$ cat src/rtl/op_dispatcher_pkg.sv
// Shared op word, command codes and dispatcher state encoding for the op sequencing path.
// The state enum is exported so the processor debug view can decode dispatcher state.
package op_dispatcher_pkg;

  localparam int OP_ARG_W = 32;

  typedef logic [7:0] op_cmd_t;

  localparam op_cmd_t OP_CMD_G00 = 8'd0;
  localparam op_cmd_t OP_CMD_G01 = 8'd1;
  localparam op_cmd_t OP_CMD_G02 = 8'd2;
  localparam op_cmd_t OP_CMD_G03 = 8'd3;
  localparam op_cmd_t OP_CMD_G04 = 8'd4;
  localparam op_cmd_t OP_CMD_G28 = 8'd28;
  localparam op_cmd_t OP_CMD_G90 = 8'd90;
  localparam op_cmd_t OP_CMD_G91 = 8'd91;

  typedef struct packed {
    op_cmd_t                    cmd;
    logic signed [OP_ARG_W-1:0] arg0;
    logic signed [OP_ARG_W-1:0] arg1;
    logic signed [OP_ARG_W-1:0] arg2;
    logic signed [OP_ARG_W-1:0] arg3;
    logic signed [OP_ARG_W-1:0] arg4;
  } Op_st;

  typedef enum logic [1:0] {
    DISP_IDLE  = 2'd0,
    DISP_TRIG  = 2'd1,
    DISP_WAIT  = 2'd2,
    DISP_DRAIN = 2'd3
  } OpDispatcherState_t;

endpackage

$ cat src/rtl/op_dispatcher_if.sv
// Parser-side op handshake plus handler trigger/done, bundled for the dispatcher.
// The master modport is the dispatcher's view; slave is the parser/handler side.
interface op_dispatcher_if;
  import op_dispatcher_pkg::*;

  logic in_valid;
  logic in_ready;
  Op_st in_op;
  logic out_trigger;
  logic handler_done;

  modport master (
    input  in_valid,
    input  in_op,
    input  handler_done,
    output in_ready,
    output out_trigger
  );

  modport slave (
    output in_valid,
    output in_op,
    output handler_done,
    input  in_ready,
    input  out_trigger
  );

endinterface

$ cat src/rtl/op_dispatcher_watchdog.sv
// Handler watchdog: cleared on trigger, counts while enabled, flags expiry on the last allowed cycle.
// TIMEOUT_CYCLES of 0 removes the counter entirely.
module op_watchdog #(
  parameter int TIMEOUT_CYCLES = 2**24
) (
  input  logic clk,
  input  logic reset,
  input  logic clear,
  input  logic enable,
  output logic expire
);

  if (TIMEOUT_CYCLES == 0) begin : g_off
    logic unused_inputs;
    assign unused_inputs = ^{clk, reset, clear, enable};
    assign expire        = 1'b0;
  end else begin : g_on
    localparam int CW = (TIMEOUT_CYCLES > 1) ? $clog2(TIMEOUT_CYCLES) : 1;
    localparam logic [CW-1:0] LAST = CW'(TIMEOUT_CYCLES - 1);

    logic [CW-1:0] cnt_q, cnt_d;

    // Saturate at LAST so a stalled enable can never wrap back to a non-expired value.
    always_comb begin
      cnt_d = cnt_q;
      if (clear) begin
        cnt_d = '0;
      end else if (enable && (cnt_q != LAST)) begin
        cnt_d = cnt_q + CW'(1);
      end
    end

    always_ff @(posedge clk or posedge reset) begin
      if (reset) begin
        cnt_q <= '0;
      end else begin
        cnt_q <= cnt_d;
      end
    end

    assign expire = enable && (cnt_q == LAST);
  end

endmodule

$ cat src/rtl/op_dispatcher.sv
// Op dispatcher: accepts one parsed op, pulses the handler trigger, waits for done,
// then drains a level-held done before accepting the next op.
module op_dispatcher
  import op_dispatcher_pkg::*;
#(
  parameter int TIMEOUT_CYCLES = 2**24,
  parameter int COUNT_BITS     = 16
) (
  input  logic                  clk,
  input  logic                  reset,
  op_dispatcher_if.master       bus,
  input  logic                  abort,
  output Op_st                  out_op,
  output logic                  busy,
  output logic                  timeout_err,
  output logic [COUNT_BITS-1:0] done_count
);

  localparam logic [1:0] ST_IDLE  = DISP_IDLE;
  localparam logic [1:0] ST_TRIG  = DISP_TRIG;
  localparam logic [1:0] ST_WAIT  = DISP_WAIT;
  localparam logic [1:0] ST_DRAIN = DISP_DRAIN;

  logic [1:0]            state_q, state_d;
  Op_st                  op_q, op_d;
  logic [COUNT_BITS-1:0] count_q, count_d;
  logic                  err_q, err_d;
  logic                  wd_clear, wd_enable, wd_expire;

  assign wd_clear  = (state_q == ST_TRIG);
  assign wd_enable = (state_q == ST_WAIT);

  op_watchdog #(
    .TIMEOUT_CYCLES(TIMEOUT_CYCLES)
  ) u_watchdog (
    .clk   (clk),
    .reset (reset),
    .clear (wd_clear),
    .enable(wd_enable),
    .expire(wd_expire)
  );

  // Abort outranks everything, including an accept or a done arriving in the same cycle.
  always_comb begin
    state_d = state_q;
    op_d    = op_q;
    count_d = count_q;
    err_d   = err_q;
    unique case (state_q)
      ST_IDLE: begin
        if (abort) begin
          state_d = ST_DRAIN;
        end else if (bus.in_valid) begin
          op_d    = bus.in_op;
          state_d = ST_TRIG;
        end
      end
      ST_TRIG: begin
        state_d = abort ? ST_DRAIN : ST_WAIT;
      end
      ST_WAIT: begin
        if (abort) begin
          state_d = ST_DRAIN;
        end else if (bus.handler_done) begin
          count_d = count_q + COUNT_BITS'(1);
          state_d = ST_DRAIN;
        end else if (wd_expire) begin
          err_d   = 1'b1;
          state_d = ST_DRAIN;
        end
      end
      ST_DRAIN: begin
        if (!abort && !bus.handler_done) begin
          state_d = ST_IDLE;
        end
      end
      default: state_d = ST_IDLE;
    endcase
  end

  always_ff @(posedge clk or posedge reset) begin
    if (reset) begin
      state_q <= ST_IDLE;
      op_q    <= '0;
      count_q <= '0;
      err_q   <= 1'b0;
    end else begin
      state_q <= state_d;
      op_q    <= op_d;
      count_q <= count_d;
      err_q   <= err_d;
    end
  end

  // Ready is held low while reset is asserted so nothing is offered to a dispatcher in reset.
  assign bus.in_ready    = (state_q == ST_IDLE) && !abort && !reset;
  assign bus.out_trigger = (state_q == ST_TRIG);
  assign busy            = (state_q != ST_IDLE);
  assign out_op          = op_q;
  assign timeout_err     = err_q;
  assign done_count      = count_q;

endmodule

$ cat src/flat_wrapper.sv
// flat-port wrapper written by rule: the top's interface ports become plain ports
module op_dispatcher_flat import op_dispatcher_pkg::*;
#(
  parameter int TIMEOUT_CYCLES = 2**24,
  parameter int COUNT_BITS     = 16
)
  (clk, reset, abort, out_op, busy, timeout_err, done_count, bus_in_valid, bus_in_op, bus_handler_done, bus_in_ready, bus_out_trigger);
  op_dispatcher_if bus_i ();
  input  logic clk;
  input  logic reset;
  input  logic abort;
  output Op_st out_op;
  output logic busy;
  output logic timeout_err;
  output logic [COUNT_BITS-1:0] done_count;
  input wire logic [$bits(bus_i.in_valid)-1:0] bus_in_valid;
  input wire logic [$bits(bus_i.in_op)-1:0] bus_in_op;
  input wire logic [$bits(bus_i.handler_done)-1:0] bus_handler_done;
  output wire logic [$bits(bus_i.in_ready)-1:0] bus_in_ready;
  output wire logic [$bits(bus_i.out_trigger)-1:0] bus_out_trigger;
  assign bus_i.in_valid = bus_in_valid;
  assign bus_i.in_op = bus_in_op;
  assign bus_i.handler_done = bus_handler_done;
  assign bus_in_ready = bus_i.in_ready;
  assign bus_out_trigger = bus_i.out_trigger;
  op_dispatcher #(.TIMEOUT_CYCLES(TIMEOUT_CYCLES), .COUNT_BITS(COUNT_BITS)) u_core (.clk(clk), .reset(reset), .bus(bus_i), .abort(abort), .out_op(out_op), .busy(busy), .timeout_err(timeout_err), .done_count(done_count));
endmodule
$ cat config.mk
export PLATFORM = ihp-sg13g2
export DESIGN_NAME = op_dispatcher_flat
export DESIGN_NICKNAME = d
export VERILOG_FILES = /design/src/rtl/op_dispatcher_pkg.sv /design/src/rtl/op_dispatcher_if.sv /design/src/rtl/op_dispatcher_watchdog.sv /design/src/rtl/op_dispatcher.sv /design/src/flat_wrapper.sv
export SDC_FILE = /design/constraint.sdc
export NUM_CORES = 1
export LEC_CHECK = 0
export BUFFER_PORTS_ARGS = -buffer_cell sg13g2_buf_2
export CORE_MARGIN = 25
export CORE_UTILIZATION = 33
export CTS_CLUSTER_DIAMETER = 150
export DETAILED_ROUTE_END_ITERATION = 10
export SLEW_MARGIN = 10
export SYNTH_ARGS = -nofsm -noshare
export SYNTH_HDL_FRONTEND = slang
export SYNTH_SLANG_ARGS = --single-unit
$ cat constraint.sdc
create_clock -name clk -period 8.2 [get_ports clk]
set_input_delay 0.82 -clock clk [delete_from_list [all_inputs] [get_ports clk]]
set_output_delay 0.82 -clock clk [all_outputs]
set_load 0.1 [all_outputs]
==> flow_summary.toml, run 1 <==
[min_path]
min_path_type = "reg -> reg"

[finish]
antenna_cells = 0
drive_gt1_share_pct = 39.5
area_growth_pct = 31.9
mostFrequentLayoutCell = "buf_2"
layout_common_cells = "buf_2, dfrbpq_1, mux2_1"
seq_area_um2 = 10300
stdcell_count = 1015
fin_nets = 1188
fillers = 2592
multi_input_area_um2 = 4720

[routing]
post_drt_wl_per_cell_um = 36.7
drt-pass1-iter-count = 4
viasPerCell = 5.84
drtAntennaViolNets = 0
vias = 5931
drt_iter0_drc = 281
drt-total-wl_um = 37300
drc = 0

[synthesis]
syn_nets = 759
synth.distinct_cells = 33
synth_area_um2 = 15400
ys_seq_area_share_pct = 67.0
syn_inst = 586
yosys_register_bits = 211
syn_avg_cell_area_um2 = 26.3
synth_warnings = 1

[placed_design]
gp_congestion = 0.588
portBuffers = 360
place_ws_ps = 5270
post-place-cells = 981
dp_hpwl_um = 31000

[timing]
drv_fanout = 0
setup_ws_ps = 5610
finalHoldViolCount = 0
fin_crit_sh_pct = 31.6
post-route-min-period_ps = 2590
setup_violations = 0
drv_slew = 0
grt_setup_unrepaired = "no"
fin_worst_skew_ps = 7.28
fmax_mhz = 386
maxSlewHeadroom_pct = 84.6
worst_pin_slew_ps = 385
setup_tns_ps = 0

[grt]
grt_pass1_vias = 6449
grt_pass1_wl_um = 51900
grt_usage_pct = 6.51
overflow = 0
antenna_found_initial = 0
grt_max_degree = 9

[clocking]
clk_pin_slew_ps = 30
root_buffer = "buf_8"
htreeDepth = 2
cts_buffers = 32
cts_sinks = 211
cts_setup_buffers = 0
cts_hold_buf = 0
ctsResizeCount = 0
cts_tree = "done"
clockBufferDepth = 3
insertion_delay_ps = 300

[pwr]
p_leak_uw = 1.74
power.density_nw_per_um2 = 172
irDropWorstVdd_uv = 1880

[critical_path]
path_class = "in -> async"
crit_path_end_kind = "asynchronous set/reset pin"
worst-path-max-fanout = 8
required_ps = 8310
cp-start-kind = "primary input"
critPathArrivalTime_ps = 2700

[floorplan]
io_pins = 361
die_h_um = 266
dieArea_um2 = 70800
row_count = 56
n_tap_cell = 0
fp.dieW_um = 266
core_um2 = 45600
initial_core_util_pct = 33.8

[job]
cap_violations = 0

[outcome]
outcome = "finished clean"
## final timing paths
check / slack (ps) / cells after the start / startpoint / endpoint
setup / recovery: 5610 / 9 / reset / u_core.out_op[17]
hold / removal: 280 / 1 / u_core.done_count[15] / u_core.done_count[15]
min in group asynchronous: 840 / 2 / reset / u_core.done_count[12]
hold reg to reg: 280 / 1 / u_core.done_count[15] / u_core.done_count[15]
max in group clk: 5770 / 9 / abort / u_core.out_op[92]
setup reg to reg: 5950 / 9 / u_core.state_q[1] / u_core.out_op[92]
## stage by stage
step | hold WS, ps | utilization, % | instance area [um^2] | total power (uW)
after global routing | 301 | 44.6 | 20300 | 3580
after floorplan | 290 | - | 15400 | 2450
after CTS | 287 | 44.6 | 20300 | 3510
after global placement | 269 | 41.4 | 18900 | 2660
after detailed placement | 279 | 41.4 | 18900 | 2660
final | 279 | 44.6 | 20300 | 3490
## registers in the layout, summed over array words and instances (netlist names)
signal	flops
u_core.state_q	2
u_core.u_watchdog.g_on.cnt_q	24
u_core.out_op	168
u_core.done_count	16
u_core.timeout_err	1
## synth_stat cells, drive strengths merged
| cell | number | area (um^2) |
|---|---|---|
| and2 | 3 | 27.2 |
| xor2 | 4 | 58.1 |
| buf | 31 | 263 |
| inv | 18 | 98.0 |
| nand3 | 14 | 127 |
| nor3 | 15 | 143 |
| nand3b | 2 | 25.4 |
| a21o | 3 | 38.1 |
| or3 | 1 | 12.7 |
| nor4 | 7 | 87.1 |
| nand4 | 11 | 120 |
| or4 | 3 | 45.4 |
| a21oi | 15 | 147 |
| nand2b | 1 | 9.07 |
| nor2 | 20 | 149 |
| nand2 | 15 | 109 |
| o21ai | 6 | 54.4 |
| dfrbpq | 211 | 10300 |
| xnor2 | 21 | 305 |
| and4 | 2 | 29.0 |
| or2 | 5 | 45.4 |
| mux2 | 172 | 3120 |
| a221oi | 2 | 29.0 |
| nor2b | 4 | 36.3 |
## per-layer routing
metal,track usage [%],wire length (um),part of all wire (%)
Metal4,0,285,0.77
Metal2,16.2,20300,55
Metal3,10.4,16700,45
Metal5,0,0,0
## worst max-delay path, cell delays in order
cell and delay (ps):
buf_2 60, inv_1 120, buf_1 200, buf_1 250, buf_1 240, buf_1 250
buf_1 250, buf_1 250, buf_1 260
## layout make-up
class                   count  area share [%]
flip-flops and latches    211            50.8
multi-input cells         326            23.2
inverters                  18           0.482
clock buffers              34            7.05
repair buffers            426            18.4
## power breakdown
group          internal (uW)  switching, uW
sequential              1640           68.2
clock                    555            292
combinational            200            731
## cells by family after synthesis
| group | share of synthesized area, % |
|---|---|
| AO/OA/AOI/OAI | 1.74 |
| XOR/XNOR | 2.35 |
| buffers and inverters | 2.34 |
| flip-flops | 67.0 |
| multiplexers | 20.3 |
| AND/OR/NAND/NOR | 6.26 |
Note: power is estimated with default switching activity, not from simulation.
==> inputs of run 2 (changes only) <==
==> constraint.sdc (replaced) <==
create_clock -name clk -period 2.65 [get_ports clk]
set_input_delay 0.265 -clock clk [delete_from_list [all_inputs] [get_ports clk]]
set_output_delay 0.265 -clock clk [all_outputs]
set_load 0.1 [all_outputs]
==> run 2 against run 1 <==
  * Global-route usage increased by 0.15 points
  * Non-clock buffer count increased by 9
  * Combinational power increased to 3.1 times the previous value
  * Die area unchanged
  * Utilization increased by 0.21 points
  * Worst setup slack got worse by 4600 ps
  * First-iteration DRC count increased by 1.4%
  * Sequential share of layout area decreased by 0.23 points
  * Final cell count increased by 0.89%
  * Critical path depth decreased by 4
  * Critical path type is now reg -> reg
  * Critical endpoint is now u_core.out_op[82]
==> flow_summary.toml, run 2 (same netlist as run 1, synthesis figures left out) <==
[floorplan]
n_tap_cell = 0
core_um2 = 45600
fp.dieW_um = 266
die_h_um = 266
dieArea_um2 = 70800
initial_core_util_pct = 33.8
io_pins = 361
row_count = 56

[timing]
fin_worst_skew_ps = 13.4
fin_crit_sh_pct = 60.3
fmax_mhz = 626
maxSlewHeadroom_pct = 82.4
drv_fanout = 0
worst_pin_slew_ps = 442
post-route-min-period_ps = 1600
grt_setup_unrepaired = "no"
finalHoldViolCount = 0
setup_tns_ps = 0
drv_slew = 0
setup_violations = 0

[grt]
overflow = 0
grt_pass1_vias = 6477
grt_max_degree = 9
grt_pass1_wl_um = 52600
antenna_found_initial = 0
grt_usage_pct = 6.66

[finish]
fin_nets = 1197
seq_area_um2 = 10300
area_growth_pct = 32.5
layout_common_cells = "buf_2, dfrbpq_1, mux2_1"
finish.utilization_pct = 44.8
drive_gt1_share_pct = 39.6
multi_input_area_um2 = 4720
mostFrequentLayoutCell = "buf_2"
largest_register_ffs = 168
antenna_cells = 0
fillers = 2628

[pwr]
irDropWorstVdd_uv = 3330
power.density_nw_per_um2 = 529
p_leak_uw = 1.73

[min_path]
min_path_cells = 2
min_to = "u_core.out_op[114]"
min_path_type = "in -> reg"
holdCritStartpoint = "bus_in_op[114]"

[routing]
viasPerCell = 5.73
wl_metal2_um = 20700
drt-pass1-iter-count = 4
wl_metal4_um = 430
drt-total-wl_um = 37700
drt_iter0_drc = 285
vias = 5872
drtAntennaViolNets = 0
drc = 0
dr_wl_metal3_um = 16600
post_drt_wl_per_cell_um = 36.8

[outcome]
outcome = "finished clean"

[critical_path]
cpMostUsedCell = "buf_1"
crit_slowest_cell = "nand3b_1"
path_buf_inv = 2
reg2reg_from = "u_core.state_q[0]"
crit_family = "simple AND/OR/NAND/NOR gates"
critPathArrivalTime_ps = 1780
worst-path-max-fanout = 8
path_class = "reg -> reg"
crit_path_end_kind = "register"
reg2reg_depth = 5
cp_cell_sequence = "nor2_1 > nand3b_1 > buf_1 > buf_1 > mux2_1"
cp-start-kind = "register"
reg2reg_slack_ps = 1050
required_ps = 2830
r2r-end = "u_core.out_op[82]"
max_stage_delay_ps = 410

[placed_design]
portBuffers = 360
gp_congestion = 0.589
dp_hpwl_um = 31300

[clocking]
clockBufferDepth = 3
cts_hold_buf = 0
insertion_delay_ps = 300
root_buffer = "buf_8"
ctsResizeCount = 0
clk_pin_slew_ps = 30
cts_sinks = 211
cts_setup_buffers = 0
cts_tree = "done"
cts_buffers = 32
htreeDepth = 2

[job]
cap_violations = 0
run 2: cell count changes in the layout (fill, tap and decap cells not counted), sizes merged:
cell,delta
buf,+9
run 2: report_power, final:
part	switching [uW]	total [uW]	internal [uW]
combinational	2270	2900	623
clock	913	2630	1720
sequential	205	5290	5080
run 2: metrics by stage:
stage / setup WS [ps] / hold WS, ps / instance area, um^2 / power, uW / std cells
finish: 1050 / 153 / 20400 / 10800 / 1024
global route: 790 / 113 / 20400 / 11100 / 1024
CTS: 917 / 118 / 20400 / 10900 / 1024
detailed placement: 958 / 276 / 19000 / 8240 / 990
global placement: 944 / 272 / 19000 / 8220 / 990
floorplan: 364 / 290 / 15400 / 7540 / 586
run 2: layer usage:
layer	up-vias	global-route usage, %	part of all wire [%]
Metal1	3104	-	-
Metal2	2724	16.7	55
Metal3	44	10.5	44
Metal4	0	0.123	1.1
Metal5	-	0	0
run 2: area by class of cell:
type,count,share of cell area (%)
timing repair buffer,435,18.8
sequential,211,50.6
clock buffer,34,7.02
inverter,18,0.489
multi-input combinational,326,23.1
run 2: how the worst max path moves through the flow:
stage | startpoint | end | slack (ps) | cells past startpoint
after floorplan | reset | u_core.done_count[0] | 360 | 1
after global placement | u_core.state_q[0] | u_core.out_op[44] | 940 | 5
after detailed placement | u_core.state_q[0] | u_core.out_op[82] | 960 | 5
after CTS | u_core.state_q[0] | u_core.out_op[82] | 920 | 5
after global routing | u_core.state_q[0] | u_core.out_op[82] | 790 | 5
final | u_core.state_q[0] | u_core.out_op[82] | 1050 | 5
==> inputs of run 3 (changes only) <==
==> constraint.sdc (replaced) <==
create_clock -name clk -period 1.3 [get_ports clk]
set_input_delay 0.13 -clock clk [delete_from_list [all_inputs] [get_ports clk]]
set_output_delay 0.13 -clock clk [all_outputs]
set_load 0.1 [all_outputs]
==> run 3 against run 2 <==
  * Clock skew increased by 2.1 ps
  * Fmax increased by 29%
  * First-iteration DRC count increased by 5.3%
  * Non-clock buffer count increased by 93
  * Routed wire length increased by 7.9%
  * Power increased by 110%
  * Final cell count increased by 9.1%
  * Die area unchanged
  * Critical endpoint is now u_core.u_watchdog.g_on.cnt_q[20]
==> flow_summary.toml, run 3 (same netlist as run 1, synthesis figures left out) <==
[outcome]
outcome = "finished clean"

[clocking]
cts_sinks = 211
root_buffer = "buf_8"
htreeDepth = 2
cts_tree = "done"
clockBufferDepth = 3
cts_buffers = 32
clk_pin_slew_ps = 30
insertion_delay_ps = 300

[routing]
viasPerCell = 5.78
vias = 6459
post_drt_wl_per_cell_um = 36.5
drt_iter0_drc = 300
drt-pass1-iter-count = 4
drc = 0
drtAntennaViolNets = 0
drt-total-wl_um = 40700

[timing]
fmax_mhz = 805
drv_fanout = 0
fin_worst_skew_ps = 15.5
drv_slew = 0
setup_ws_ps = 57.9
finalHoldViolCount = 0
setup_violations = 0
grt_setup_unrepaired = "yes"
fin_crit_sh_pct = 95.5
hold_slack_ps = 26.5
post-route-min-period_ps = 1240
worst_pin_slew_ps = 283
maxSlewHeadroom_pct = 88.7

[critical_path]
cp-start-kind = "register"
worst-path-stages = 6
max_stage_delay_ps = 300
reg2reg_slack_ps = 60
r2r-end = "u_core.u_watchdog.g_on.cnt_q[20]"
crit_slowest_cell = "or4_2"
crit_family = "simple AND/OR/NAND/NOR gates"
required_ps = 1490
critPathArrivalTime_ps = 1430
reg2reg_from = "u_core.u_watchdog.g_on.cnt_q[3]"
reg2reg_depth = 6
path_buf_inv = 1
cp_cell_sequence = "nand4_1 > buf_1 > or4_2 > nor4_2 > xnor2_1 > nor2_1"
path_class = "reg -> reg"
worst-path-max-fanout = 4
crit_path_end_kind = "register"

[floorplan]
row_count = 56
io_pins = 361
n_tap_cell = 0
dieArea_um2 = 70800
initial_core_util_pct = 33.8
die_h_um = 266
core_um2 = 45600
fp.dieW_um = 266

[min_path]
min_path_type = "in -> reg"
min_to = "u_core.out_op[130]"
min_path_cells = 2
holdCritStartpoint = "bus_in_op[130]"

[grt]
antenna_found_initial = 0
grt_usage_pct = 7.09
overflow = 0
grt_max_degree = 9
grt_pass1_vias = 6906
grt_pass1_wl_um = 56000

[placed_design]
gp_congestion = 0.601
place_ws_ps = 35.4
portBuffers = 360
dp_hpwl_um = 32800

[finish]
fillers = 2492
area_growth_pct = 42.8
mostFrequentLayoutCell = "buf_2"
layout_common_cells = "buf_2, dfrbpq_1, mux2_1"
antenna_cells = 0
largest_register_ffs = 168
fin_nets = 1290
drive_gt1_share_pct = 41.2

[pwr]
irDropWorstVdd_uv = 16600
power.density_nw_per_um2 = 1010
p_leak_uw = 1.67

[job]
cap_violations = 0
[run 3: cell types whose count changed in the layout (fill, tap and decap cells not counted), moves of 3 or more]
cell,change
buf_1,-12
nor4_2,+3
nor3_1,-3
dfrbpq_1,-8
nor4_1,-3
buf_2,+17
buf_8,+5
buf_4,+16
nor3_2,+3
dfrbpq_2,+8
dlygate4sd3_1,+67
[run 3: worst max-delay path by stage]
stage	from	to	slack [ps]
detailed placement	u_core.u_watchdog.g_on.cnt_q[11]	u_core.u_watchdog.g_on.cnt_q[21]	40
finish	u_core.u_watchdog.g_on.cnt_q[3]	u_core.u_watchdog.g_on.cnt_q[20]	60
CTS	u_core.state_q[1]	bus_out_trigger	10
global route	u_core.u_watchdog.g_on.cnt_q[3]	u_core.u_watchdog.g_on.cnt_q[22]	-20
floorplan	u_core.done_count[0]	u_core.done_count[15]	20
global placement	u_core.u_watchdog.g_on.cnt_q[3]	u_core.u_watchdog.g_on.cnt_q[13]	100
[run 3: report_power, final]
part           internal (uW)  switching [uW]  total, uW
Clock                   3500            1860       5370
Combinational           1410            4720       6130
Sequential             10400             403      10800
[run 3: worst reg2reg max path: stages, from the launching register on]
cell,delay (ps)
dfrbpq_1,210
nand4_1,130
buf_1,100
or4_2,300
nor4_2,210
xnor2_1,130
nor2_1,50
[run 3: through the flow]
stage          util (%)  TNS, ps  total power, uW  cell area (um^2)  std cells
2_1_floorplan         -        0            15400             15500        586
3_3_place_gp       42.5        0            16800             19400       1013
3_5_place_dp       42.5        0            16900             19400       1013
4_1_cts            47.3        0            22400             21600       1093
5_1_grt            48.3    -15.7            22900             22000       1117
6_report           48.3        0            22300             22000       1117
[run 3: cell type report]
class / instances / area (um^2) / share of cell area [%]
clock buffer: 34 / 1430 / 6.51
inverter: 18 / 105 / 0.478
multi-input combinational: 326 / 4780 / 21.7
sequential: 211 / 10400 / 47.0
timing repair buffer: 528 / 5350 / 24.3
[run 3: repair_timing]
| action | in CTS | in global routing |
|---|---|---|
| pin swaps | 0 | 4 |
| resized for setup | 4 | 10 |
| endpoints found under the setup margin | 2 | 61 |
| hold endpoints to repair | 46 | 21 |
| hold buffers | 46 | 21 |
| setup buffers | 0 | 3 |
[run 3: per-layer routing]
metal / routed length (um) / global-route usage [%] / vias to the layer above
Metal5: 0 / 0 / -
Metal3: 17200 / 10.8 / 79
Metal2: 22900 / 18.3 / 3080
Metal4: 583 / 0.0615 / 0
Metal1: - / - / 3300
